Note: the PDK is modified. The flow below ran on ASAP7 with modified .lib files, in which the cells' delays, pin capacitances and power were randomly rescaled. The results are therefore not those of the original ASAP7. The other PDK files (.lef, .gds, wire RC) are unchanged.

$ cat src/rtl/fifo_sync_flags_if.sv
// Handshake and status bundle for fifo_sync_flags.
// The master drives push/pop/clear; the slave (the FIFO) returns data and status.
interface fifo_sync_flags_if #(
  parameter int unsigned WIDTH = 8,
  parameter int unsigned DEPTH = 16
);
  logic                       clear;
  logic                       wr_en;
  logic [WIDTH-1:0]           wr_data;
  logic                       rd_en;
  logic [WIDTH-1:0]           rd_data;
  logic                       rd_valid;
  logic                       full;
  logic                       empty;
  logic                       almost_full;
  logic                       almost_empty;
  logic [$clog2(DEPTH):0]     count;
  logic                       overflow;
  logic                       underflow;

  modport master (
    output clear, wr_en, wr_data, rd_en,
    input  rd_data, rd_valid, full, empty, almost_full, almost_empty, count,
           overflow, underflow
  );

  modport slave (
    input  clear, wr_en, wr_data, rd_en,
    output rd_data, rd_valid, full, empty, almost_full, almost_empty, count,
           overflow, underflow
  );
endinterface

$ cat src/rtl/fifo_sync_flags.sv
// Single-clock FIFO with occupancy count, almost-full/almost-empty thresholds,
// sticky overflow/underflow and a choice of registered or fall-through read port.
module fifo_sync_flags #(
  parameter int unsigned WIDTH     = 8,
  parameter int unsigned DEPTH     = 16,
  parameter int unsigned AF_THRESH = 12,
  parameter int unsigned AE_THRESH = 2,
  parameter bit          FWFT      = 1'b0
) (
  input  logic               clk,
  input  logic               rst_n,
  fifo_sync_flags_if.slave   bus
);

  localparam int unsigned ADDR_W = $clog2(DEPTH);
  localparam int unsigned CNT_W  = ADDR_W + 1;

  localparam logic [CNT_W-1:0] DEPTH_LVL = CNT_W'(DEPTH);
  localparam logic [CNT_W-1:0] AF_LVL    = CNT_W'(AF_THRESH);
  localparam logic [CNT_W-1:0] AE_LVL    = CNT_W'(AE_THRESH);

  logic [WIDTH-1:0]  mem [DEPTH];
  logic [ADDR_W-1:0] wr_ptr_q, rd_ptr_q;
  logic [CNT_W-1:0]  count_q, count_d;
  logic              overflow_q, underflow_q;
  logic              full, empty;
  logic              rd_acc, wr_acc;

  // Status flags decode straight from the registered occupancy.
  always_comb begin
    full  = (count_q == DEPTH_LVL);
    empty = (count_q == '0);
  end

  // Accept decisions on pre-edge state; a pop frees a slot for a same-cycle push.
  always_comb begin
    rd_acc  = bus.rd_en & ~empty;
    wr_acc  = bus.wr_en & (~full | rd_acc);
    count_d = count_q;
    case ({wr_acc, rd_acc})
      2'b10:   count_d = count_q + CNT_W'(1);
      2'b01:   count_d = count_q - CNT_W'(1);
      default: count_d = count_q;
    endcase
  end

  // Storage array; deliberately not reset.
  always_ff @(posedge clk) begin
    if (wr_acc && !bus.clear) begin
      mem[wr_ptr_q] <= bus.wr_data;
    end
  end

  // Pointers, occupancy and sticky error flags; clear outranks any same-cycle request.
  always_ff @(posedge clk or negedge rst_n) begin
    if (!rst_n) begin
      wr_ptr_q    <= '0;
      rd_ptr_q    <= '0;
      count_q     <= '0;
      overflow_q  <= 1'b0;
      underflow_q <= 1'b0;
    end else if (bus.clear) begin
      wr_ptr_q    <= '0;
      rd_ptr_q    <= '0;
      count_q     <= '0;
      overflow_q  <= 1'b0;
      underflow_q <= 1'b0;
    end else begin
      if (wr_acc) wr_ptr_q <= wr_ptr_q + ADDR_W'(1);
      if (rd_acc) rd_ptr_q <= rd_ptr_q + ADDR_W'(1);
      count_q <= count_d;
      if (bus.wr_en && !wr_acc) overflow_q  <= 1'b1;
      if (bus.rd_en && empty)   underflow_q <= 1'b1;
    end
  end

  if (FWFT) begin : g_fwft
    // Head word shown combinationally; masked while empty so the port never shows
    // an unwritten location.
    always_comb begin
      bus.rd_valid = ~empty;
      bus.rd_data  = empty ? '0 : mem[rd_ptr_q];
    end
  end else begin : g_reg
    logic [WIDTH-1:0] rd_data_q;
    logic             rd_valid_q;

    // Registered read: popped word appears the cycle after the request, data holds.
    always_ff @(posedge clk or negedge rst_n) begin
      if (!rst_n) begin
        rd_data_q  <= '0;
        rd_valid_q <= 1'b0;
      end else if (bus.clear) begin
        rd_valid_q <= 1'b0;
      end else begin
        rd_valid_q <= rd_acc;
        if (rd_acc) rd_data_q <= mem[rd_ptr_q];
      end
    end

    // Drive the registered read port.
    always_comb begin
      bus.rd_data  = rd_data_q;
      bus.rd_valid = rd_valid_q;
    end
  end

  // Export status.
  always_comb begin
    bus.full         = full;
    bus.empty        = empty;
    bus.almost_full  = (count_q >= AF_LVL);
    bus.almost_empty = (count_q <= AE_LVL);
    bus.count        = count_q;
    bus.overflow     = overflow_q;
    bus.underflow    = underflow_q;
  end

endmodule

$ cat src/flat_wrapper.sv
// flat-port wrapper written by rule: the top's interface ports become plain ports
module fifo_sync_flags_flat 
#(
  parameter int unsigned WIDTH     = 8,
  parameter int unsigned DEPTH     = 16,
  parameter int unsigned AF_THRESH = 12,
  parameter int unsigned AE_THRESH = 2,
  parameter bit          FWFT      = 1'b0
)
  (clk, rst_n, bus_clear, bus_wr_en, bus_wr_data, bus_rd_en, bus_rd_data, bus_rd_valid, bus_full, bus_empty, bus_almost_full, bus_almost_empty, bus_count, bus_overflow, bus_underflow);
  fifo_sync_flags_if #(.WIDTH(WIDTH), .DEPTH(DEPTH)) bus_i ();
  input  logic clk;
  input  logic rst_n;
  input wire logic [$bits(bus_i.clear)-1:0] bus_clear;
  input wire logic [$bits(bus_i.wr_en)-1:0] bus_wr_en;
  input wire logic [$bits(bus_i.wr_data)-1:0] bus_wr_data;
  input wire logic [$bits(bus_i.rd_en)-1:0] bus_rd_en;
  output wire logic [$bits(bus_i.rd_data)-1:0] bus_rd_data;
  output wire logic [$bits(bus_i.rd_valid)-1:0] bus_rd_valid;
  output wire logic [$bits(bus_i.full)-1:0] bus_full;
  output wire logic [$bits(bus_i.empty)-1:0] bus_empty;
  output wire logic [$bits(bus_i.almost_full)-1:0] bus_almost_full;
  output wire logic [$bits(bus_i.almost_empty)-1:0] bus_almost_empty;
  output wire logic [$bits(bus_i.count)-1:0] bus_count;
  output wire logic [$bits(bus_i.overflow)-1:0] bus_overflow;
  output wire logic [$bits(bus_i.underflow)-1:0] bus_underflow;
  assign bus_i.clear = bus_clear;
  assign bus_i.wr_en = bus_wr_en;
  assign bus_i.wr_data = bus_wr_data;
  assign bus_i.rd_en = bus_rd_en;
  assign bus_rd_data = bus_i.rd_data;
  assign bus_rd_valid = bus_i.rd_valid;
  assign bus_full = bus_i.full;
  assign bus_empty = bus_i.empty;
  assign bus_almost_full = bus_i.almost_full;
  assign bus_almost_empty = bus_i.almost_empty;
  assign bus_count = bus_i.count;
  assign bus_overflow = bus_i.overflow;
  assign bus_underflow = bus_i.underflow;
  fifo_sync_flags #(.WIDTH(WIDTH), .DEPTH(DEPTH), .AF_THRESH(AF_THRESH), .AE_THRESH(AE_THRESH), .FWFT(FWFT)) u_core (.clk(clk), .rst_n(rst_n), .bus(bus_i));
endmodule
$ cat config.mk
export PLATFORM = asap7
export DESIGN_NAME = fifo_sync_flags_flat
export DESIGN_NICKNAME = d
export VERILOG_FILES = /design/src/rtl/fifo_sync_flags_if.sv /design/src/rtl/fifo_sync_flags.sv /design/src/flat_wrapper.sv
export SDC_FILE = /design/constraint.sdc
export NUM_CORES = 1
export LEC_CHECK = 0
export ABC_CLOCK_PERIOD_IN_PS = 460
export BC_NLDM_LIB_FILES = /design/modified/asap7sc7p5t_AO_RVT_FF_nldm_211120.lib /design/modified/asap7sc7p5t_INVBUF_RVT_FF_nldm_220122.lib /design/modified/asap7sc7p5t_OA_RVT_FF_nldm_211120.lib /design/modified/asap7sc7p5t_SIMPLE_RVT_FF_nldm_211120.lib /design/modified/asap7sc7p5t_SEQ_RVT_FF_nldm_220123.lib
export BUFFER_PORTS_ARGS = -buffer_cell BUFx4_ASAP7_75t_R
export CAP_MARGIN = 10
export CORE_UTILIZATION = 46
export CORNER = BC
export CTS_BUF_LIST = BUFx4_ASAP7_75t_R
export CTS_CLUSTER_SIZE = 16
export DETAILED_ROUTE_END_ITERATION = 12
export GPL_TIMING_DRIVEN = 0
export SETUP_SLACK_MARGIN = 15.0
export SLEW_MARGIN = 20
export SYNTH_ARGS = -nofsm -noshare
export SYNTH_HDL_FRONTEND = slang
export SYNTH_SLANG_ARGS = --single-unit
$ cat constraint.sdc
# times in ps, capacitances in fF
create_clock -name clk -period 460 [get_ports clk]
set_input_delay 46 -clock clk [delete_from_list [all_inputs] [get_ports clk]]
set_output_delay 46 -clock clk [all_outputs]
set_load 0.5 [all_outputs]
$ cat asap7_excerpts/config.mk
# Excerpt of asap7/config.mk
# The design's config.mk overrides what is set with ?=.
export DONT_USE_CELLS          = *x1p*_ASAP7* *xp*_ASAP7*
export DONT_USE_CELLS          += SDF* ICG*
export IO_PLACER_H             ?= M4
export IO_PLACER_V             ?= M5
export MIN_ROUTING_LAYER       ?= M2
export MIN_CLK_ROUTING_LAYER   ?= M4
export MAX_ROUTING_LAYER       ?= M7
$ cat asap7_excerpts/tech.lef
# Excerpt of asap7/lef/asap7_tech_1x_201209.lef
LAYER M2
  TYPE ROUTING ;
  DIRECTION HORIZONTAL ;
  WIDTH 0.018 ;
  PITCH 0.045 0.036 ;
END M2
LAYER M3
  TYPE ROUTING ;
  DIRECTION VERTICAL ;
  PITCH 0.036 ;
  WIDTH 0.018 ;
END M3
LAYER M4
  TYPE ROUTING ;
  DIRECTION HORIZONTAL ;
  PITCH 0.048 ;
  WIDTH 0.024 ;
END M4
LAYER M5
  TYPE ROUTING ;
  DIRECTION VERTICAL ;
  PITCH 0.048 ;
  WIDTH 0.024 ;
END M5
LAYER M6
  TYPE ROUTING ;
  DIRECTION HORIZONTAL ;
  PITCH 0.064 ;
  WIDTH 0.032 ;
END M6
LAYER M7
  TYPE ROUTING ;
  DIRECTION VERTICAL ;
  PITCH 0.064 ;
  WIDTH 0.032 ;
  TYPE ROUTING ;
  DIRECTION VERTICAL ;
END M7
# Excerpt of asap7/lef/asap7sc7p5t_28_R_1x_220121a.lef
SITE asap7sc7p5t
  CLASS CORE ;
  SIZE 0.054 BY 0.270 ;
END asap7sc7p5t
$ cat asap7_excerpts/setRC.tcl
# Excerpt of asap7/setRC.tcl
# kohm/um and fF/um, for estimates until the routed wires are extracted.
set_layer_rc -layer M2 -resistance 4.62311E-02 -capacitance 1.84542E-01
set_layer_rc -layer M3 -resistance 3.63251E-02 -capacitance 1.53955E-01
set_layer_rc -layer M4 -resistance 2.03083E-02 -capacitance 1.89434E-01
set_layer_rc -layer M5 -resistance 1.93005E-02 -capacitance 1.71593E-01
set_layer_rc -layer M6 -resistance 1.18619E-02 -capacitance 1.76146E-01
set_layer_rc -layer M7 -resistance 1.25311E-02 -capacitance 1.47030E-01
set_wire_rc -signal -resistance 3.23151E-02 -capacitance 1.73323E-01
set_wire_rc -clock -resistance 5.13971E-02 -capacitance 1.44549E-01
$ cat asap7_excerpts/modified/cells.lib
/* modified .lib: these are not the original PDK's values */
/* Excerpt of the modified library that the flow read. Cells: for some kinds of gate, the type with
   the most total area after synthesis of the first run. Some cells of the worst setup path after
   synthesis of the first run are included. Delay tables are given for some arcs of that path, cut
   to the rows and columns near its slews and loads. Of an arc's conditions, only those that set its
   delay on the path are kept. The other tables are samples, cut to their first index points. All
   files have the units and conditions of the first. Everything else is left out. */
/* /design/modified/asap7sc7p5t_AO_RVT_FF_nldm_211120.lib (modified) */
library (asap7sc7p5t_AO_RVT_FF_nldm_211120) {
  delay_model : table_lookup;
  capacitive_load_unit (1,ff);
  leakage_power_unit : "1pW";
  time_unit : "1ps";
  voltage_unit : "1V";
  nom_voltage : 0.77;
  lu_table_template (delay_template_7x7_x1) {
    variable_1 : input_net_transition;
    variable_2 : total_output_net_capacitance;
  }
  power_lut_template (power_template_7x7_x1) {
    variable_1 : input_transition_time;
    variable_2 : total_output_net_capacitance;
  }
  cell (AO21x1_ASAP7_75t_R) {
    area : 0.08748;
    leakage_power () {
      value : 209.959;
    }
    pin (Y) {
      direction : output;
      function : "(A1 * A2) + (B)";
      internal_power () {
        related_pin : "B";
        when : "(!A1 * !A2)";
        rise_power (power_template_7x7_x1) {
          index_1 ("5, 10, 20");
          index_2 ("0.72, 1.44, 2.88");
          values ( \
            "0.130791, 0.136944, 0.14228", \
            "0.124511, 0.129574, 0.135097", \
            "0.120834, 0.125424, 0.131256" \
          );
        }
      }
    }
    pin (A1) {
      direction : input;
      capacitance : 0.582808;
    }
    pin (A2) {
      direction : input;
      capacitance : 0.596123;
    }
    pin (B) {
      direction : input;
      capacitance : 0.596395;
    }
  }
  cell (AOI21x1_ASAP7_75t_R) {
    area : 0.11664;
    pin (Y) {
      direction : output;
      function : "(!A1 * !B) + (!A2 * !B)";
      timing () {
        related_pin : "B";
        timing_sense : negative_unate;
        timing_type : combinational;
        when : "(A1 * !A2)";
        cell_fall (delay_template_7x7_x1) {
          index_1 ("20, 40");
          index_2 ("0.72, 1.44");
          values ( \
            "13.2467, 16.6755", \
            "16.7958, 21.3152" \
          );
        }
      }
    }
    pin (A1) {
      direction : input;
      capacitance : 1.1654;
    }
    pin (A2) {
      direction : input;
      capacitance : 1.02438;
    }
    pin (B) {
      direction : input;
      capacitance : 1.16712;
    }
  }
}
/* /design/modified/asap7sc7p5t_INVBUF_RVT_FF_nldm_220122.lib (modified) */
library (asap7sc7p5t_INVBUF_RVT_FF_nldm_211120) {
  lu_table_template (delay_template_7x7_x1) {
    variable_1 : input_net_transition;
    variable_2 : total_output_net_capacitance;
  }
  cell (BUFx2_ASAP7_75t_R) {
    area : 0.0729;
    leakage_power () {
      value : 109.593;
    }
    pin (Y) {
      direction : output;
      function : "A";
    }
    pin (A) {
      direction : input;
      capacitance : 0.623205;
    }
  }
  cell (BUFx6f_ASAP7_75t_R) {
    area : 0.1458;
    pin (Y) {
      direction : output;
      function : "A";
      timing () {
        related_pin : "A";
        timing_sense : positive_unate;
        timing_type : combinational;
        cell_rise (delay_template_7x7_x1) {
          index_1 ("20, 40");
          index_2 ("2.88, 5.76");
          values ( \
            "25.3821, 28.2202", \
            "31.1476, 34.0652" \
          );
        }
      }
    }
    pin (A) {
      direction : input;
      capacitance : 1.43981;
    }
  }
  cell (INVx1_ASAP7_75t_R) {
    area : 0.04374;
    leakage_power () {
      value : 41.4226;
    }
    pin (Y) {
      direction : output;
      function : "!A";
      timing () {
        related_pin : "A";
        timing_sense : negative_unate;
        timing_type : combinational;
        cell_rise (delay_template_7x7_x1) {
          index_1 ("5, 10, 20");
          index_2 ("0.72, 1.44");
          values ( \
            "6.84692, 9.45037", \
            "8.79538, 11.6673", \
            "11.5528, 15.3676" \
          );
        }
      }
    }
    pin (A) {
      direction : input;
      capacitance : 0.526461;
    }
  }
}
/* /design/modified/asap7sc7p5t_OA_RVT_FF_nldm_211120.lib (modified) */
library (asap7sc7p5t_OA_RVT_FF_nldm_211120) {
  lu_table_template (delay_template_7x7_x1) {
    variable_1 : input_net_transition;
    variable_2 : total_output_net_capacitance;
  }
  cell (OAI21x1_ASAP7_75t_R) {
    area : 0.11664;
    leakage_power () {
      value : 177.655;
    }
    pin (Y) {
      direction : output;
      function : "(!A1 * !A2) + (!B)";
      timing () {
        related_pin : "B";
        timing_sense : negative_unate;
        timing_type : combinational;
        when : "(!A1 * A2)";
        cell_rise (delay_template_7x7_x1) {
          index_1 ("10, 20, 40");
          index_2 ("0.72, 1.44");
          values ( \
            "9.86732, 12.1025", \
            "12.8407, 15.881", \
            "16.877, 21.0113" \
          );
        }
      }
    }
    pin (A1) {
      direction : input;
      capacitance : 1.04094;
    }
    pin (A2) {
      direction : input;
      capacitance : 0.906293;
    }
    pin (B) {
      direction : input;
      capacitance : 1.15827;
    }
  }
}
/* /design/modified/asap7sc7p5t_SIMPLE_RVT_FF_nldm_211120.lib (modified) */
library (asap7sc7p5t_SIMPLE_RVT_FF_nldm_250407) {
  lu_table_template (delay_template_7x7) {
    variable_1 : input_net_transition;
    variable_2 : total_output_net_capacitance;
  }
  power_lut_template (power_template_7x7) {
    variable_1 : input_transition_time;
    variable_2 : total_output_net_capacitance;
  }
  cell (AND2x2_ASAP7_75t_R) {
    area : 0.08748;
    cell_leakage_power : 138.912;
    leakage_power () {
      value : 138.912;
    }
    pin (Y) {
      direction : output;
      function : "(A * B)";
    }
    pin (A) {
      direction : input;
      capacitance : 0.588148;
    }
    pin (B) {
      direction : input;
      capacitance : 0.600091;
    }
  }
  cell (AND5x2_ASAP7_75t_R) {
    area : 0.2916;
    pin (Y) {
      direction : output;
      function : "(A * B * C * D * E)";
      timing () {
        related_pin : "E";
        timing_sense : positive_unate;
        timing_type : combinational;
        cell_rise (delay_template_7x7) {
          index_1 ("10, 20");
          index_2 ("5.76, 11.52");
          values ( \
            "52.5062, 65.5052", \
            "54.2686, 67.2672" \
          );
        }
      }
    }
    pin (A) {
      direction : input;
      capacitance : 1.1301;
    }
    pin (B) {
      direction : input;
      capacitance : 1.08014;
    }
    pin (C) {
      direction : input;
      capacitance : 1.11321;
    }
    pin (D) {
      direction : input;
      capacitance : 1.07857;
    }
    pin (E) {
      direction : input;
      capacitance : 1.06638;
    }
  }
  cell (FAx1_ASAP7_75t_R) {
    area : 0.20412;
    cell_leakage_power : 315.583;
    leakage_power () {
      value : 315.583;
    }
    pin (CON) {
      direction : output;
      function : "(!A * !B) + (!A * !CI) + (!B * !CI)";
      timing () {
        related_pin : "CI";
        timing_sense : negative_unate;
        timing_type : combinational;
        when : "(!A * B)";
        cell_rise (delay_template_7x7) {
          index_1 ("40, 80, 160");
          index_2 ("1.44, 2.88");
          values ( \
            "35.8202, 46.2531", \
            "46.5075, 60.0104", \
            "61.1963, 78.6472" \
          );
        }
      }
    }
    pin (SN) {
      direction : output;
      function : "(A * B * !CI) + (A * !B * CI) + (!A * B * CI) + (!A * !B * !CI)";
    }
    pin (A) {
      direction : input;
      capacitance : 2.24761;
    }
    pin (B) {
      direction : input;
      capacitance : 2.46618;
    }
    pin (CI) {
      direction : input;
      capacitance : 1.81642;
    }
  }
  cell (NAND2x1_ASAP7_75t_R) {
    area : 0.08748;
    cell_leakage_power : 200.082;
    leakage_power () {
      value : 200.082;
    }
    pin (Y) {
      direction : output;
      function : "(!A) + (!B)";
      timing () {
        related_pin : "A";
        timing_sense : negative_unate;
        timing_type : combinational;
        cell_rise (delay_template_7x7) {
          index_1 ("5, 10, 20");
          index_2 ("0.72, 1.44");
          values ( \
            "13.416, 16.88", \
            "16.2516, 19.7362", \
            "21.2691, 25.4153" \
          );
        }
      }
    }
    pin (A) {
      direction : input;
      capacitance : 1.21925;
    }
    pin (B) {
      direction : input;
      capacitance : 1.22102;
    }
  }
  cell (NOR2x1_ASAP7_75t_R) {
    area : 0.08748;
    cell_leakage_power : 103.214;
    leakage_power () {
      value : 103.214;
    }
    pin (Y) {
      direction : output;
      function : "(!A * !B)";
      timing () {
        related_pin : "B";
        timing_sense : negative_unate;
        timing_type : combinational;
        cell_fall (delay_template_7x7) {
          index_1 ("20, 40, 80");
          index_2 ("5.76, 11.52");
          values ( \
            "25.6629, 40.9963", \
            "32.5517, 48.3135", \
            "42.3869, 62.082" \
          );
        }
      }
      internal_power () {
        related_pin : "B";
        rise_power (power_template_7x7) {
          index_1 ("5, 10");
          index_2 ("0.72, 1.44");
          values ( \
            "0.856682, 0.87648", \
            "0.83467, 0.851089" \
          );
        }
      }
    }
    pin (A) {
      direction : input;
      capacitance : 0.926024;
    }
    pin (B) {
      direction : input;
      capacitance : 0.938561;
    }
  }
  cell (OR3x1_ASAP7_75t_R) {
    area : 0.08748;
    cell_leakage_power : 93.1926;
    leakage_power () {
      value : 93.1926;
    }
    pin (Y) {
      direction : output;
      function : "(A) + (B) + (C)";
      timing () {
        related_pin : "C";
        timing_sense : positive_unate;
        timing_type : combinational;
        cell_rise (delay_template_7x7) {
          index_1 ("20, 40, 80");
          index_2 ("0.72, 1.44");
          values ( \
            "29.3312, 33.5838", \
            "35.423, 39.6551", \
            "43.0007, 47.3779" \
          );
        }
      }
    }
    pin (A) {
      direction : input;
      capacitance : 0.777897;
    }
    pin (B) {
      direction : input;
      capacitance : 0.729693;
    }
    pin (C) {
      direction : input;
      capacitance : 0.769059;
    }
  }
  cell (TIEHIx1_ASAP7_75t_R) {
    area : 0.04374;
    cell_leakage_power : 1.16754;
    leakage_power () {
      value : 1.16754;
    }
    pin (H) {
      direction : output;
      function : "1";
    }
  }
  cell (XNOR2x2_ASAP7_75t_R) {
    area : 0.16038;
    cell_leakage_power : 256.246;
    leakage_power () {
      value : 256.246;
    }
    pin (Y) {
      direction : output;
      function : "(A * B) + (!A * !B)";
      timing () {
        related_pin : "A";
        timing_sense : non_unate;
        timing_type : combinational;
        cell_rise (delay_template_7x7) {
          index_1 ("5, 10, 20");
          index_2 ("1.44, 2.88");
          values ( \
            "23.8456, 26.4531", \
            "25.1743, 27.788", \
            "27.4998, 30.1102" \
          );
        }
      }
    }
    pin (A) {
      direction : input;
      capacitance : 0.941549;
    }
    pin (B) {
      direction : input;
      capacitance : 0.882476;
    }
  }
}
/* /design/modified/asap7sc7p5t_SEQ_RVT_FF_nldm_220123.lib (modified) */
library (asap7sc7p5t_SEQ_RVT_FF_nldm_220123) {
  lu_table_template (delay_template_7x7) {
    variable_1 : input_net_transition;
    variable_2 : total_output_net_capacitance;
  }
  power_lut_template (passive_power_template_7x1) {
    variable_1 : input_transition_time;
  }
  cell (DFFASRHQNx1_ASAP7_75t_R) {
    area : 0.37908;
    pin (QN) {
      direction : output;
      function : "IQN";
      timing () {
        related_pin : "CLK";
        timing_sense : non_unate;
        timing_type : rising_edge;
        cell_rise (delay_template_7x7) {
          index_1 ("5, 10");
          index_2 ("0.72, 1.44");
          values ( \
            "46.1799, 50.5947", \
            "48.0738, 52.5012" \
          );
        }
      }
    }
    pin (CLK) {
      direction : input;
      capacitance : 0.488057;
    }
    pin (D) {
      direction : input;
      capacitance : 0.604726;
    }
    pin (RESETN) {
      direction : input;
      capacitance : 0.778822;
    }
    pin (SETN) {
      direction : input;
      capacitance : 1.12953;
    }
    ff (IQN,IQNN) {
      clear : "!SETN";
      clocked_on : "CLK";
      next_state : "!D";
      preset : "!RESETN";
    }
  }
  cell (DFFHQNx1_ASAP7_75t_R) {
    area : 0.2916;
    leakage_power () {
      value : 399.35;
    }
    pin (QN) {
      direction : output;
      function : "IQN";
    }
    pin (CLK) {
      direction : input;
      capacitance : 0.50635;
      internal_power () {
        when : "(!D * !QN)";
        fall_power (passive_power_template_7x1) {
          index_1 ("5, 10, 20");
          values ( \
            "0.766435, 0.760248, 0.754742" \
          );
        }
      }
    }
    pin (D) {
      direction : input;
      capacitance : 0.602709;
    }
    ff (IQN,IQNN) {
      clocked_on : "CLK";
      next_state : "!D";
    }
  }
}
# results with the modified .lib
The excerpt's cells in the synthesized netlist of the first run

Instances and area:

| cell             | count | total area (sq um) |
|---|---|---|
| DFFHQNx1         | 128   | 37.325 |
| AO21x1           | 174   | 15.222 |
| NOR2x1           | 108   | 9.448 |
| DFFASRHQNx1      | 24    | 9.098 |
| AND2x2           | 71    | 6.211 |
| OAI21x1          | 36    | 4.199 |
| BUFx2            | 39    | 2.843 |
| NAND2x1          | 27    | 2.362 |
| BUFx6f           | 10    | 1.458 |
| INVx1            | 30    | 1.312 |
| XNOR2x2          | 4     | 0.642 |
| OR3x1            | 7     | 0.612 |
| FAx1             | 2     | 0.408 |
| AND5x2           | 1     | 0.292 |
| AOI21x1          | 2     | 0.233 |
| TIEHIx1          | 1     | 0.044 |
| other types (23) | 119   | 14.245 |
| all cells        | 783   | 105.953 |

Worst setup path after synthesis of the first run, arc by arc

Ideal clock, no wire load.

Path kind: register to register
Launch clock arrival: 0.0 ps

Arc by arc:

| cell        | pins      | edge in and out | input slew (ps) | fanout | load capacitance (fF) | arc delay (ps) |
|---|---|---|---|---|---|---|
| DFFASRHQNx1 | CLK -> QN | rise -> rise    | 0.0             | 1      | 1.44                  | 48.7 |
| BUFx6f      | A -> Y    | rise -> rise    | 23.0            | 8      | 5.69                  | 29.0 |
| AND5x2      | E -> Y    | rise -> rise    | 15.8            | 5      | 3.69                  | 48.9 |
| OR2x2       | B -> Y    | rise -> rise    | 27.6            | 5      | 4.21                  | 46.9 |
| NOR2x1      | B -> Y    | rise -> fall    | 33.2            | 4      | 6.02                  | 30.9 |
| FAx1        | CI -> CON | fall -> rise    | 47.5            | 3      | 1.86                  | 41.0 |
| OR3x1       | C -> Y    | rise -> rise    | 57.3            | 1      | 1.17                  | 41.4 |
| AOI21x1     | B -> Y    | rise -> fall    | 20.7            | 2      | 1.33                  | 16.3 |
| OR4x1       | C -> Y    | fall -> fall    | 25.5            | 1      | 1.16                  | 60.2 |
| OAI21x1     | B -> Y    | fall -> rise    | 24.6            | 1      | 0.59                  | 13.2 |
| AO21x1      | B -> Y    | rise -> rise    | 25.3            | 1      | 0.60                  | 23.3 |

Arrival: 399.8 ps
Required time: 441.1 ps
Slack: 41.3 ps

# results with the modified .lib
==> tab_implementation.tex, run 1 <==
\begin{tabular}{lr}
\hline
Metric & Value \\
\hline
\multicolumn{2}{l}{\textbf{Run status}} \\
Run status & finished, final reports clean \\
\multicolumn{2}{l}{\textbf{Timing}} \\
Final Hold Slack & approximately 8.2 ps \\
Rel. slew slack & between 50\% and 60\% \\
Setup TNS after final layout & 0 ps \\
Number of hold violations in the final report & 0 \\
Max-slew violations & 0 \\
Maximum clock frequency & 2350 MHz \\
Unrepaired setup endpoints after global routing & false \\
Pin slew with the least headroom to its limit & 141 ps \\
Setup violation total in the final timing report & 0 \\
Clk\_skew & around 8.1 ps \\
Final cycle utilization of the critical path & around 93\% \\
Time the worst path needs with I/O delays and setup & about 430 ps \\
\multicolumn{2}{l}{\textbf{Clock tree}} \\
Clock transition at the registers of the reported paths & between 30 and 40 ps \\
TritonCTS clock tree & built \\
CTS max path bufs & 2 \\
CTS Buf Count & 17 \\
Setup bufs post-CTS & 0 \\
H-tree levels & 4 \\
Total number of clock tree sinks & about 150 \\
Root Buffer & BUFx4 \\
Clock latency of the later-clocked register in the worst-skew pair & about 100 ps \\
\multicolumn{2}{l}{\textbf{Worst setup path}} \\
Kind of cell with the highest combined delay on the critical path & simple AND/OR/NAND/NOR gates \\
Number of cell instances on the worst register-to-register path & 10 \\
Arrival time at the worst endpoint & 514 ps \\
Startpoint Class & register \\
Endpoint of the worst setup timing path & u\_core.bus.count[4] \\
Library cell contributing the largest single delay on the critical path & OR4x1 \\
Startpoint-to-endpoint class of the critical path & register to register \\
Worst Setup SP & u\_core.bus.count[3] \\
Critical Path Max Stage Delay & between 60 and 70 ps \\
Worst EP required & about 550 ps \\
Register-to-register setup slack & 34 ps \\
Number of cells on the critical path & 10 \\
Endpoint of the worst register-to-register path & u\_core.bus.count[4] \\
Launch point of the worst reg-to-reg path & u\_core.bus.count[3] \\
Nature of the critical path endpoint & register \\
Worst Path Buf+Inv & 1 \\
Highest fanout seen on the critical path & 8 \\
Ordered list of cells on the worst path & BUFx6f -> AND5x2 -> OR2x6 -> NOR2x2 -> FAx1 -> OR3x1 -> AOI21x1 -> OR4x1 -> OAI21x1 -> AO21x1 \\
\multicolumn{2}{l}{\textbf{Synth}} \\
Post-synth top cells & AO21x1, DFFHQNx1, NOR2x1 \\
Area of the mapped netlist & around 110 µm² \\
Number of distinct standard cells referenced by the synthesized netlist & 39 \\
Per-instance average area after synthesis & roughly 0.14 µm² \\
Post-synthesis share of cell area spent on and, or, nand and nor gates & between 20\% and 30\% \\
Count leader, synth & AO21x1 \\
Most used DFF post-synth & DFFHQNx1 \\
Fraction of post-synthesis cell area in the top cell type by area & between 30\% and 40\% \\
Number of storage elements in the synthesis netlist & $\sim$150 \\
Area share of fa/ha/maj cells after synthesis & less than 1\% \\
Largest family of logic cells by synthesized area & compound AO/OA/AOI/OAI gates \\
XOR/XNOR Fraction of Synth Area & less than 1\% \\
Sequential element share of the synthesized area & a little over two fifths \\
Ys async rst share & between 10\% and 20\% \\
Cell taking the most area after synthesis & DFFHQNx1 \\
Mapped Cells & about 780 \\
Yosys warns & 1 \\
Area fraction in compound gates after synthesis & around a quarter \\
Largest cells by area after synthesis & DFFHQNx1, AO21x1, NOR2x1 \\
\multicolumn{2}{l}{\textbf{Floorplanning}} \\
Num rows & 55 \\
Chip width & between 15 and 20 µm \\
Area of the core & about 220 µm² \\
Starting density of the core & between 40\% and 50\% \\
Full die area & $\sim$300 µm² \\
Die Ht & between 15 and 20 µm \\
Number of I/O pins & 33 \\
\multicolumn{2}{l}{\textbf{Routing}} \\
First drt pass iteration count & 4 \\
Total vias in the final route & approximately 7300 \\
Final routed wire length divided by cell count & between 2 and 3 µm \\
First DRT Iteration DRCs & 226 \\
Total Routed Length & roughly 2500 µm \\
Remaining number of nets flagged by the antenna check after routing & 0 \\
Ratio of routed vias to standard cells & $\sim$7.4 \\
Number of design rule violations left after detail routing & 0 \\
\multicolumn{2}{l}{\textbf{Global routing}} \\
Final global-route overflow total & 0 \\
All-Layer GR Usage & $\sim$10\% \\
Global-route wire length before repair & $\sim$3700 µm \\
Via count of the first global-routing pass & around 6700 \\
Maximum number of pins on one net before global-route repair & 25 \\
\multicolumn{2}{l}{\textbf{Placement}} \\
Detailed placer's ending HPWL & between 1500 and 2000 µm \\
Number of buffers inserted by port buffering & 22 \\
Cell Area, Placed & $\sim$110 µm² \\
Global placement routability congestion & approximately 0.60 \\
Placed cell count & 938 \\
\multicolumn{2}{l}{\textbf{Final layout}} \\
\# nets final & between 800 and 900 \\
Layout cell share with drive strength beyond 1 & between 20 and 30\% \\
Layout Cells excl Fill & a little under 1000 \\
Post-route cell area & between 100 and 150 µm² \\
Antenna cell count & 0 \\
Final core utilization & 52.8\% \\
Synth-to-layout area growth & 11.9\% \\
\multicolumn{2}{l}{\textbf{Pwr}} \\
Power per unit of standard cell area & roughly 16000 nW/µm² \\
VDD IR max & 4.65 mV \\
Static Leakage & 0.156 µW \\
\multicolumn{2}{l}{\textbf{Min path}} \\
Worst Hold Class & input port to register \\
\multicolumn{2}{l}{\textbf{Flow run}} \\
MaxCap Viol Count & 0 \\
\hline
\end{tabular}
final cells by class:
cell class / instances / area, µm²
Sequential cell: 152 / 46.4
Multi-Input combinational cell: 530 / 52.2
Tap cell: 110 / 3.21
Fill cell: 1135 / 106
Clock buffer: 17 / 1.74
Tie cell: 24 / 1.05
Inverter: 31 / 1.37
Buffer: 69 / 6.11
Timing Repair Buffer: 35 / 3.19
Clock inverter: 15 / 3.30
cells in the final DEF, fill, tap and decap left out, types with 27 or more instances in the layout:
| master | instances |
|---|---|
| OAI21x1 | 36 |
| BUFx2 | 52 |
| AND2x2 | 71 |
| NAND2x1 | 27 |
| INVx1 | 31 |
| BUFx4 | 39 |
| NOR2x1 | 107 |
| DFFHQNx1 | 128 |
| AO21x1 | 174 |
worst min-delay path: stages:
cell,delay [ps]
BUFx2,17
BUFx3,29
BUFx2,28
NOR3x1,9
routing by layer:
layer / share of wire, % / routed length, µm / up-vias / track usage, %
M1: - / - / 2789 / -
M2: 39 / 977 / 4080 / 23.4
M3: 51 / 1270 / 376 / 21.3
M4: 7.6 / 188 / 46 / 2.53
M5: 1.7 / 43 / 0 / 1.99
M6: 0 / 0 / 0 / 0
M7: 0 / 0 / - / 0
worst min path at each step:
stage               cells past startpoint              from                  end  slack [ps]
global placement                        1  u_core.mem[5][5]     u_core.mem[5][5]          47
detailed placement                      1  u_core.mem[5][6]     u_core.mem[5][6]          48
CTS                                     4         bus_clear   u_core.wr_ptr_q[2]           5
global route                            4         bus_clear   u_core.wr_ptr_q[2]           3
finish                                  4         bus_clear   u_core.wr_ptr_q[2]           8
floorplan                               0             rst_n  u_core.bus.count[0]          25
stage by stage:
step	setup WS [ps]	total power, µW
3_3_place_gp	20.5	1530
3_5_place_dp	12.6	1530
5_1_grt	22.0	2000
4_1_cts	25.6	1940
2_1_floorplan	41.3	1340
6_report	33.8	1950
registers in the layout (all words and copies together) (netlist names):
name / flops
u_core.bus.underflow: 1
u_core.rd_ptr_q: 4
u_core.wr_ptr_q: 4
u_core.bus.rd_data: 8
u_core.bus.count: 5
u_core.mem: 128
u_core.bus.overflow: 1
u_core.bus.rd_valid: 1
timing repair:
| item | 4_1_cts | 5_1_grt |
|---|---|---|
| hold buffers | 13 | 0 |
| endpoints found under the hold margin | 70 | 0 |
| endpoints found under the setup margin | 2 | 2 |
| gates resized for setup | 1 | 1 |
| pin swaps | 1 | 0 |
report_power, final:
group          internal, µW  total (µW)  switching, µW
Combinational           501         798            297
Sequential              661         729           67.1
Clock                   211         422            211
cell families after synthesis:
family	count (synthesis)
buffers and inverters	100
xor gates and xnor gates	4
and+or+nand+nor	262
other	1
adders and majority gates	2
AOI/OAI and AO/OA	262
DFF	152
No activity file was read; power rests on OpenSTA's default activity.
==> run 2: changes to the inputs <==
--- a/config.mk
+++ b/config.mk
@@ -9,12 +9,12 @@
 export BC_NLDM_LIB_FILES = /design/modified/asap7sc7p5t_AO_RVT_FF_nldm_211120.lib /design/modified/asap7sc7p5t_INVBUF_RVT_FF_nldm_220122.lib /design/modified/asap7sc7p5t_OA_RVT_FF_nldm_211120.lib /design/modified/asap7sc7p5t_SIMPLE_RVT_FF_nldm_211120.lib /design/modified/asap7sc7p5t_SEQ_RVT_FF_nldm_220123.lib
 export BUFFER_PORTS_ARGS = -buffer_cell BUFx4_ASAP7_75t_R
 export CAP_MARGIN = 10
+export CORE_ASPECT_RATIO = 1.25
 export CORE_UTILIZATION = 46
 export CORNER = BC
 export CTS_BUF_LIST = BUFx4_ASAP7_75t_R
 export CTS_CLUSTER_SIZE = 16
 export DETAILED_ROUTE_END_ITERATION = 12
-export GPL_TIMING_DRIVEN = 0
 export SETUP_SLACK_MARGIN = 15.0
 export SLEW_MARGIN = 20
 export SYNTH_ARGS = -nofsm -noshare
# results with the modified .lib
==> run 2 against run 1 <==
Compared with the run above:
- total power down 5.2%
- fmax up 1.1%
- worst hold slack worse by 3.2 ps
- clock skew down 2.4 ps
- clock power down 9.7%
- critical path depth down 1
- critical path type unchanged
- critical endpoint unchanged
==> tab_implementation.tex, run 2 (synthesized netlist as in run 1, its figures left out) <==
\begin{tabular}{lr}
\hline
Metric & Value \\
\hline
\multicolumn{2}{l}{\textbf{Pwr}} \\
Static Leakage & 0.149 µW (-4.3\%) \\
Power per unit of standard cell area & 16400 nW/µm² (-0.14\%) \\
Total power of the final layout & 1850 µW (-5.2\%) \\
VDD IR max & 6.76 mV (+45\%) \\
\multicolumn{2}{l}{\textbf{Clock tree}} \\
CTS max path bufs & 2 (unchanged) \\
Clock transition at the registers of the reported paths & 32 ps (-3 ps) \\
Total number of clock tree sinks & 152 (unchanged) \\
TritonCTS clock tree & built \\
Clock latency of the later-clocked register in the worst-skew pair & 100 ps (-3 ps) \\
H-tree levels & 4 (unchanged) \\
Root Buffer & BUFx4 \\
CTS Buf Count & 17 (unchanged) \\
\multicolumn{2}{l}{\textbf{Final layout}} \\
Antenna cell count & 0 (unchanged) \\
Layout cell share with drive strength beyond 1 & 23.6\% (-4.9 points) \\
Total area of multi-input combinational cells & 52.1 µm² (-0.17\%) \\
Register ranked first by flip-flop count & u\_core.mem \\
Leading cell types in the layout, fill and taps excluded & AO21x1, DFFHQNx1, NOR2x1 \\
Synth-to-layout area growth & 6.16\% \\
\# nets final & 820 (-6.3\%) \\
Combined flip-flop and latch cell area & 46.4 µm² (unchanged) \\
Commonest non-fill, non-tap cell in the layout & AO21x1 \\
Max FFs per register & 128 (unchanged) \\
Fillers & 1198 (+5.6\%) \\
\multicolumn{2}{l}{\textbf{Worst setup path}} \\
Highest fanout seen on the critical path & 5 (-3) \\
Startpoint Class & register \\
Critical Path Max Stage Delay & 73 ps (+11 ps) \\
Library cell contributing the largest single delay on the critical path & DFFASRHQNx1 \\
Worst EP required & 543 ps (-6 ps) \\
Arrival time at the worst endpoint & 504 ps (-10 ps) \\
Ordered list of cells on the worst path & AND5x2 -> OR2x2 -> NOR2x2 -> FAx1 -> OR3x1 -> AOI21x1 -> OR4x1 -> OAI21x1 -> AO21x1 \\
Register-to-register setup slack & 39 ps (+5 ps) \\
Startpoint-to-endpoint class of the critical path & register to register \\
Nature of the critical path endpoint & register \\
\multicolumn{2}{l}{\textbf{Routing}} \\
Remaining number of nets flagged by the antenna check after routing & 0 (unchanged) \\
Total vias in the final route & 6788 (-6.9\%) \\
Final routed wire length divided by cell count & 2.20 µm (-12\%) \\
Number of design rule violations left after detail routing & 0 (unchanged) \\
Total Routed Length & 2080 µm (-16\%) \\
First drt pass iteration count & 4 (unchanged) \\
First DRT Iteration DRCs & 144 (-36\%) \\
Ratio of routed vias to standard cells & 7.21 (-2.8\%) \\
\multicolumn{2}{l}{\textbf{Min path}} \\
Worst Hold Class & input port to register \\
\multicolumn{2}{l}{\textbf{Floorplanning}} \\
Die Ht & 19.0 µm (+10\%) \\
Number of I/O pins & 33 (unchanged) \\
Full die area & 295 µm² (+0.13\%) \\
Chip width & 15.6 µm (-9.3\%) \\
Num rows & 62 (+13\%) \\
Area of the core & 226 µm² (+0.65\%) \\
Starting density of the core & 46.9\% (-0.30 points) \\
\multicolumn{2}{l}{\textbf{Timing}} \\
Final cycle utilization of the critical path & 91.6\% (-1.0 points) \\
Maximum clock frequency & 2370 MHz (+1.1\%) \\
Clk\_skew & 5.73 ps (-2.36 ps) \\
Setup ws final & 38.6 ps (+4.77 ps) \\
Max-slew violations & 0 (unchanged) \\
Pin slew with the least headroom to its limit & 189 ps (+47.7 ps) \\
Unrepaired setup endpoints after global routing & false \\
Rel. slew slack & 40.9\% (-15 points) \\
Setup TNS after final layout & 0 ps (unchanged) \\
Time the worst path needs with I/O delays and setup & 421 ps (-4.77 ps) \\
Final Hold Slack & 5.01 ps (-3.22 ps) \\
Number of hold violations in the final report & 0 (unchanged) \\
Setup violation total in the final timing report & 0 (unchanged) \\
\multicolumn{2}{l}{\textbf{Flow run}} \\
MaxCap Viol Count & 0 (unchanged) \\
\multicolumn{2}{l}{\textbf{Global routing}} \\
M2 usage & 19.8\% (-3.6 points) \\
Busiest layer in global routing & M2 \\
Maximum number of pins on one net before global-route repair & 59 (+140\%) \\
Global-route wire length before repair & 3250 µm (-13\%) \\
Via count of the first global-routing pass & 6270 (-6.3\%) \\
All-Layer GR Usage & 8.66\% (-1.5 points) \\
M4 track demand over resource in global routing & 2.36\% (-0.17 points) \\
M3 track demand over resource & 17.9\% (-3.4 points) \\
Final global-route overflow total & 0 (unchanged) \\
\multicolumn{2}{l}{\textbf{Placement}} \\
Detailed placer's ending HPWL & 1400 µm (-23\%) \\
Number of buffers inserted by port buffering & 32 (+45\%) \\
Global placement routability congestion & 0.546 (-9.1\%) \\
Pre-CTS worst setup slack & 24.8 ps (+12.2 ps) \\
\multicolumn{2}{l}{\textbf{Run status}} \\
Run status & finished, final reports clean \\
\hline
\end{tabular}
run 2: final timing paths:
check                               startpoint  depth (start not counted)                    end
max                        u_core.bus.count[3]                          9    u_core.bus.count[4]
min                             bus_wr_data[3]                          2       u_core.mem[7][3]
max reg2reg                u_core.bus.count[3]                          9    u_core.bus.count[4]
min reg2reg                   u_core.mem[5][2]                          1       u_core.mem[5][2]
max in group asynchronous                rst_n                          3  u_core.bus.rd_data[2]
min in group asynchronous                rst_n                          3    u_core.bus.overflow
run 2: worst max-delay path: cells and delay by family, from the launching register on:
kind | cells | cell delay (ps)
simple gates | 5 | 235
fa+ha+maj | 1 | 39
flops | 1 | 73
compound gates | 3 | 55
run 2: cell type report:
| type | instances | area share, % |
|---|---|---|
| Clock buffer | 17 | 1.54 |
| Clock inverter | 15 | 1.27 |
| Inverter | 31 | 1.23 |
| Multi-Input combinational cell | 530 | 46.3 |
| Sequential cell | 152 | 41.3 |
| Tap cell | 124 | 3.21 |
| Tie cell | 24 | 0.933 |
| Timing Repair Buffer | 49 | 4.25 |
run 2: per-layer routing:
layer  share of wire [%]  vias to the layer above  wire [µm]
M1                     -                     2679          -
M2                    40                     3779        824
M3                    51                      297       1050
M4                   7.9                       33        165
M5                   1.6                        0         34
M6                     0                        0          0
M7                     0                        -          0
run 2: power by group:
| group | switching [µW] | total (µW) | internal (µW) |
|---|---|---|---|
| combinational | 274 | 739 | 465 |
| clock | 185 | 381 | 196 |
| sequential | 64.4 | 726 | 661 |
run 2: through the flow:
| step | utilization [%] | cell area (µm²) | cells |
|---|---|---|---|
| after floorplan | - | 107 | 806 |
| after global placement | 48.0 | 108 | 900 |
| after detailed placement | 48.0 | 108 | 900 |
| after CTS | 49.5 | 112 | 936 |
| after global routing | 49.8 | 112 | 942 |
| final | 49.8 | 112 | 942 |
run 2: what timing repair did:
| item | CTS | global route |
|---|---|---|
| setup endpoints to repair | 0 | 2 |
| resized for setup | 0 | 1 |
| endpoints found under the hold margin | 28 | 4 |
| hold buffers | 4 | 2 |
| setup buffers | 0 | 4 |
==> run 3: changes to the inputs <==
--- a/config.mk
+++ b/config.mk
@@ -5,7 +5,7 @@
 export SDC_FILE = /design/constraint.sdc
 export NUM_CORES = 1
 export LEC_CHECK = 0
-export ABC_CLOCK_PERIOD_IN_PS = 460
+export ABC_CLOCK_PERIOD_IN_PS = 438
 export BC_NLDM_LIB_FILES = /design/modified/asap7sc7p5t_AO_RVT_FF_nldm_211120.lib /design/modified/asap7sc7p5t_INVBUF_RVT_FF_nldm_220122.lib /design/modified/asap7sc7p5t_OA_RVT_FF_nldm_211120.lib /design/modified/asap7sc7p5t_SIMPLE_RVT_FF_nldm_211120.lib /design/modified/asap7sc7p5t_SEQ_RVT_FF_nldm_220123.lib
 export BUFFER_PORTS_ARGS = -buffer_cell BUFx4_ASAP7_75t_R
 export CAP_MARGIN = 10
==> constraint.sdc (replaced) <==
# times in ps, capacitances in fF
create_clock -name clk -period 438 [get_ports clk]
set_input_delay 43.8 -clock clk [delete_from_list [all_inputs] [get_ports clk]]
set_output_delay 43.8 -clock clk [all_outputs]
set_load 0.5 [all_outputs]
# results with the modified .lib
==> run 3 against run 2 <==
Compared with the run above:
- clock skew rose by 1.9 ps
- non-clock buffer count rose by 8
- register-to-register slack got worse by 8 ps
- global-route usage rose by 0.11 points
- die area did not move
- cell area rose by 0.83%
- highest routed layer unchanged
- first-iteration DRC count rose by 25%
- fmax rose by 3.6%
- clock power rose by 5.2%
- critical path depth did not move
- utilization rose by 0.41 points
- worst setup slack got worse by 7.5 ps
==> tab_implementation.tex, run 3 (synthesized netlist as in run 1, its figures left out) <==
\begin{tabular}{lr}
\hline
Metric & Value \\
\hline
\multicolumn{2}{l}{\textbf{Routing}} \\
Total vias in the final route & 6869 (+1.2\%) \\
M3 WL post-DR & 1090 µm (+3.6\%) \\
Remaining number of nets flagged by the antenna check after routing & 0 (unchanged) \\
First DRT Iteration DRCs & 180 (+25\%) \\
First drt pass iteration count & 4 (unchanged) \\
Total Routed Length & 2100 µm (+1.1\%) \\
Routed length on M4 & 128 µm (-22\%) \\
Final routed wire length divided by cell count & 2.21 µm (+0.21\%) \\
Ratio of routed vias to standard cells & 7.23 (+0.34\%) \\
Wire length on M2 & 853 µm (+3.5\%) \\
Number of design rule violations left after detail routing & 0 (unchanged) \\
\multicolumn{2}{l}{\textbf{Floorplanning}} \\
Number of I/O pins & 33 (unchanged) \\
Num rows & 62 (unchanged) \\
Chip width & 15.6 µm (unchanged) \\
Die Ht & 19.0 µm (unchanged) \\
Full die area & 295 µm² (unchanged) \\
Area of the core & 226 µm² (unchanged) \\
Starting density of the core & 46.9\% (unchanged) \\
\multicolumn{2}{l}{\textbf{Run status}} \\
Run status & finished, final reports clean \\
\multicolumn{2}{l}{\textbf{Final layout}} \\
Leading cell types in the layout, fill and taps excluded & AO21x1, DFFHQNx1, NOR2x1 \\
Combined flip-flop and latch cell area & 46.4 µm² (unchanged) \\
Final core utilization & 50.2\% (+0.41 points) \\
Antenna cell count & 0 (unchanged) \\
Layout cell share with drive strength beyond 1 & 24.2\% (+0.62 points) \\
Synth-to-layout area growth & 7.05\% \\
Register ranked first by flip-flop count & u\_core.mem \\
\# nets final & 828 (+0.98\%) \\
Total area of multi-input combinational cells & 52.2 µm² (+0.17\%) \\
Max FFs per register & 128 (unchanged) \\
Fillers & 1197 (-0.083\%) \\
Commonest non-fill, non-tap cell in the layout & AO21x1 \\
\multicolumn{2}{l}{\textbf{Global routing}} \\
Maximum number of pins on one net before global-route repair & 44 (-25\%) \\
Final global-route overflow total & 0 (unchanged) \\
Via count of the first global-routing pass & 6317 (+0.75\%) \\
Global-route wire length before repair & 3290 µm (+1.4\%) \\
All-Layer GR Usage & 8.77\% (+0.11 points) \\
\multicolumn{2}{l}{\textbf{Clock tree}} \\
Clock latency of the later-clocked register in the worst-skew pair & 101 ps (about the same) \\
H-tree levels & 4 (unchanged) \\
CTS max path bufs & 2 (unchanged) \\
TritonCTS clock tree & built \\
Root Buffer & BUFx4 \\
Total number of clock tree sinks & 152 (unchanged) \\
CTS Buf Count & 17 (unchanged) \\
Clock transition at the registers of the reported paths & 34 ps (+2 ps) \\
\multicolumn{2}{l}{\textbf{Worst setup path}} \\
Startpoint Class & register \\
Ordered list of cells on the worst path & AND5x2 -> OR2x6 -> NOR2x2 -> FAx1 -> OR3x1 -> AOI21x1 -> OR4x1 -> OAI21x1 -> AO21x1 \\
Launch point of the worst reg-to-reg path & u\_core.bus.count[0] \\
Number of cell instances on the worst register-to-register path & 9 (unchanged) \\
Nature of the critical path endpoint & register \\
Register-to-register setup slack & 31 ps (-8 ps) \\
Highest fanout seen on the critical path & 5 (unchanged) \\
Library cell contributing the largest single delay on the critical path & DFFASRHQNx1 \\
Arrival time at the worst endpoint & 494 ps (-10 ps) \\
Critical Path Max Stage Delay & 70 ps (-3 ps) \\
Worst Path Buf+Inv & 0 (unchanged) \\
Kind of cell with the highest combined delay on the critical path & simple AND/OR/NAND/NOR gates \\
Worst EP required & 525 ps (-17 ps) \\
Startpoint-to-endpoint class of the critical path & register to register \\
Endpoint of the worst register-to-register path & u\_core.bus.count[4] \\
\multicolumn{2}{l}{\textbf{Timing}} \\
Final cycle utilization of the critical path & 92.9\% (+1.3 points) \\
Setup violation total in the final timing report & 0 (unchanged) \\
Setup TNS after final layout & 0 ps (unchanged) \\
Rel. slew slack & 54.5\% (+14 points) \\
Time the worst path needs with I/O delays and setup & 407 ps (-14.5 ps) \\
Pin slew with the least headroom to its limit & 146 ps (-43.6 ps) \\
Max-slew violations & 0 (unchanged) \\
Unrepaired setup endpoints after global routing & false \\
Number of hold violations in the final report & 0 (unchanged) \\
Maximum clock frequency & 2460 MHz (+3.6\%) \\
Clk\_skew & 7.60 ps (+1.87 ps) \\
\multicolumn{2}{l}{\textbf{Placement}} \\
Global placement routability congestion & 0.542 (-0.73\%) \\
Detailed placer's ending HPWL & 1430 µm (+2.1\%) \\
Number of buffers inserted by port buffering & 32 (unchanged) \\
\multicolumn{2}{l}{\textbf{Flow run}} \\
MaxCap Viol Count & 0 (unchanged) \\
\multicolumn{2}{l}{\textbf{Pwr}} \\
VDD IR max & 6.13 mV (-9.4\%) \\
Clock network fraction of total power & 20.5\% (about the same) \\
Sequential cell fraction of total power & 39.1\% (-0.2 points) \\
Internal cell power & 1400 µW (+5.9\%) \\
Static Leakage & 0.150 µW (+0.59\%) \\
Switching fraction of total power & 28.3\% (-0.068 points) \\
Power per unit of standard cell area & 17200 nW/µm² (+4.9\%) \\
Net Switching & 553 µW (+5.5\%) \\
Combinational fraction of design power & 40.4\% (+0.3 points) \\
\multicolumn{2}{l}{\textbf{Min path}} \\
Worst Hold Class & input port to register \\
Startpoint of the lowest-slack hold path & bus\_wr\_data[5] \\
Cell depth of the worst hold path & 2 (unchanged) \\
Terminating pin of the worst hold path & u\_core.mem[14][5] \\
\hline
\end{tabular}
run 3: power by group through the flow:
stage                     Clock, µW  Sequential, µW  Combinational, µW
after CTS                       406             765                787
after global routing            422             771                818
after detailed placement          0             787                778
final                           401             763                789
after global placement            0             785                775
after floorplan                   0             774                635
run 3: metal layers:
metal / up-vias / track usage (%) / share of wire, %
M7: - / 0 / 0
M6: 0 / 0 / 0
M5: 0 / 1.79 / 1.3
M4: 27 / 2.10 / 6.1
M3: 287 / 18.7 / 52
M2: 3860 / 19.8 / 41
M1: 2695 / - / -
run 3: worst max-delay path by stage:
| stage | end | depth (start not counted) | startpoint |
|---|---|---|---|
| 6_report | u_core.bus.count[4] | 9 | u_core.bus.count[0] |
| 5_1_grt | u_core.bus.count[4] | 9 | u_core.bus.count[0] |
| 4_1_cts | u_core.bus.count[4] | 9 | u_core.bus.count[0] |
| 3_5_place_dp | u_core.bus.count[4] | 9 | u_core.bus.count[1] |
| 3_3_place_gp | u_core.bus.count[4] | 9 | u_core.bus.count[1] |
| 2_1_floorplan | u_core.bus.count[4] | 10 | u_core.bus.count[3] |
run 3: timing repair:
item,in CTS,in global routing
setup buffers,1,0
hold buffers,7,3
resized for setup,1,1
pin swaps,1,0
endpoints found under the hold margin,31,3
endpoints found under the setup margin,2,2
run 3: worst register-to-register path, stage delays in order (launching register included):
cell,delay (ps)
DFFASRHQNx1,70
AND5x2,55
OR2x6,50
NOR2x2,20
FAx1,38
OR3x1,43
AOI21x1,18
OR4x1,62
OAI21x1,14
AO21x1,24
run 3: metrics by stage:
step	hold slack, ps	power [µW]	std cells	worst slack, ps	area [µm²]
after floorplan	22.7	1410	806	19.3	107
after global placement	46.9	1560	907	22.4	109
after detailed placement	47.4	1560	907	13.9	109
after CTS	0.356	1960	947	26.3	113
after global routing	1.42	2010	950	18.5	113
final	6.45	1950	950	31.0	113
run 3: layout make-up:
class                      count  area share, %
tie                           24          0.926
inverter                      31           1.22
clock buffer                  17           1.53
clock inverter                15           1.44
sequential                   152           40.9
timing repair buffer          57           4.78
multi-input combinational    530           46.0
tap                          124           3.19
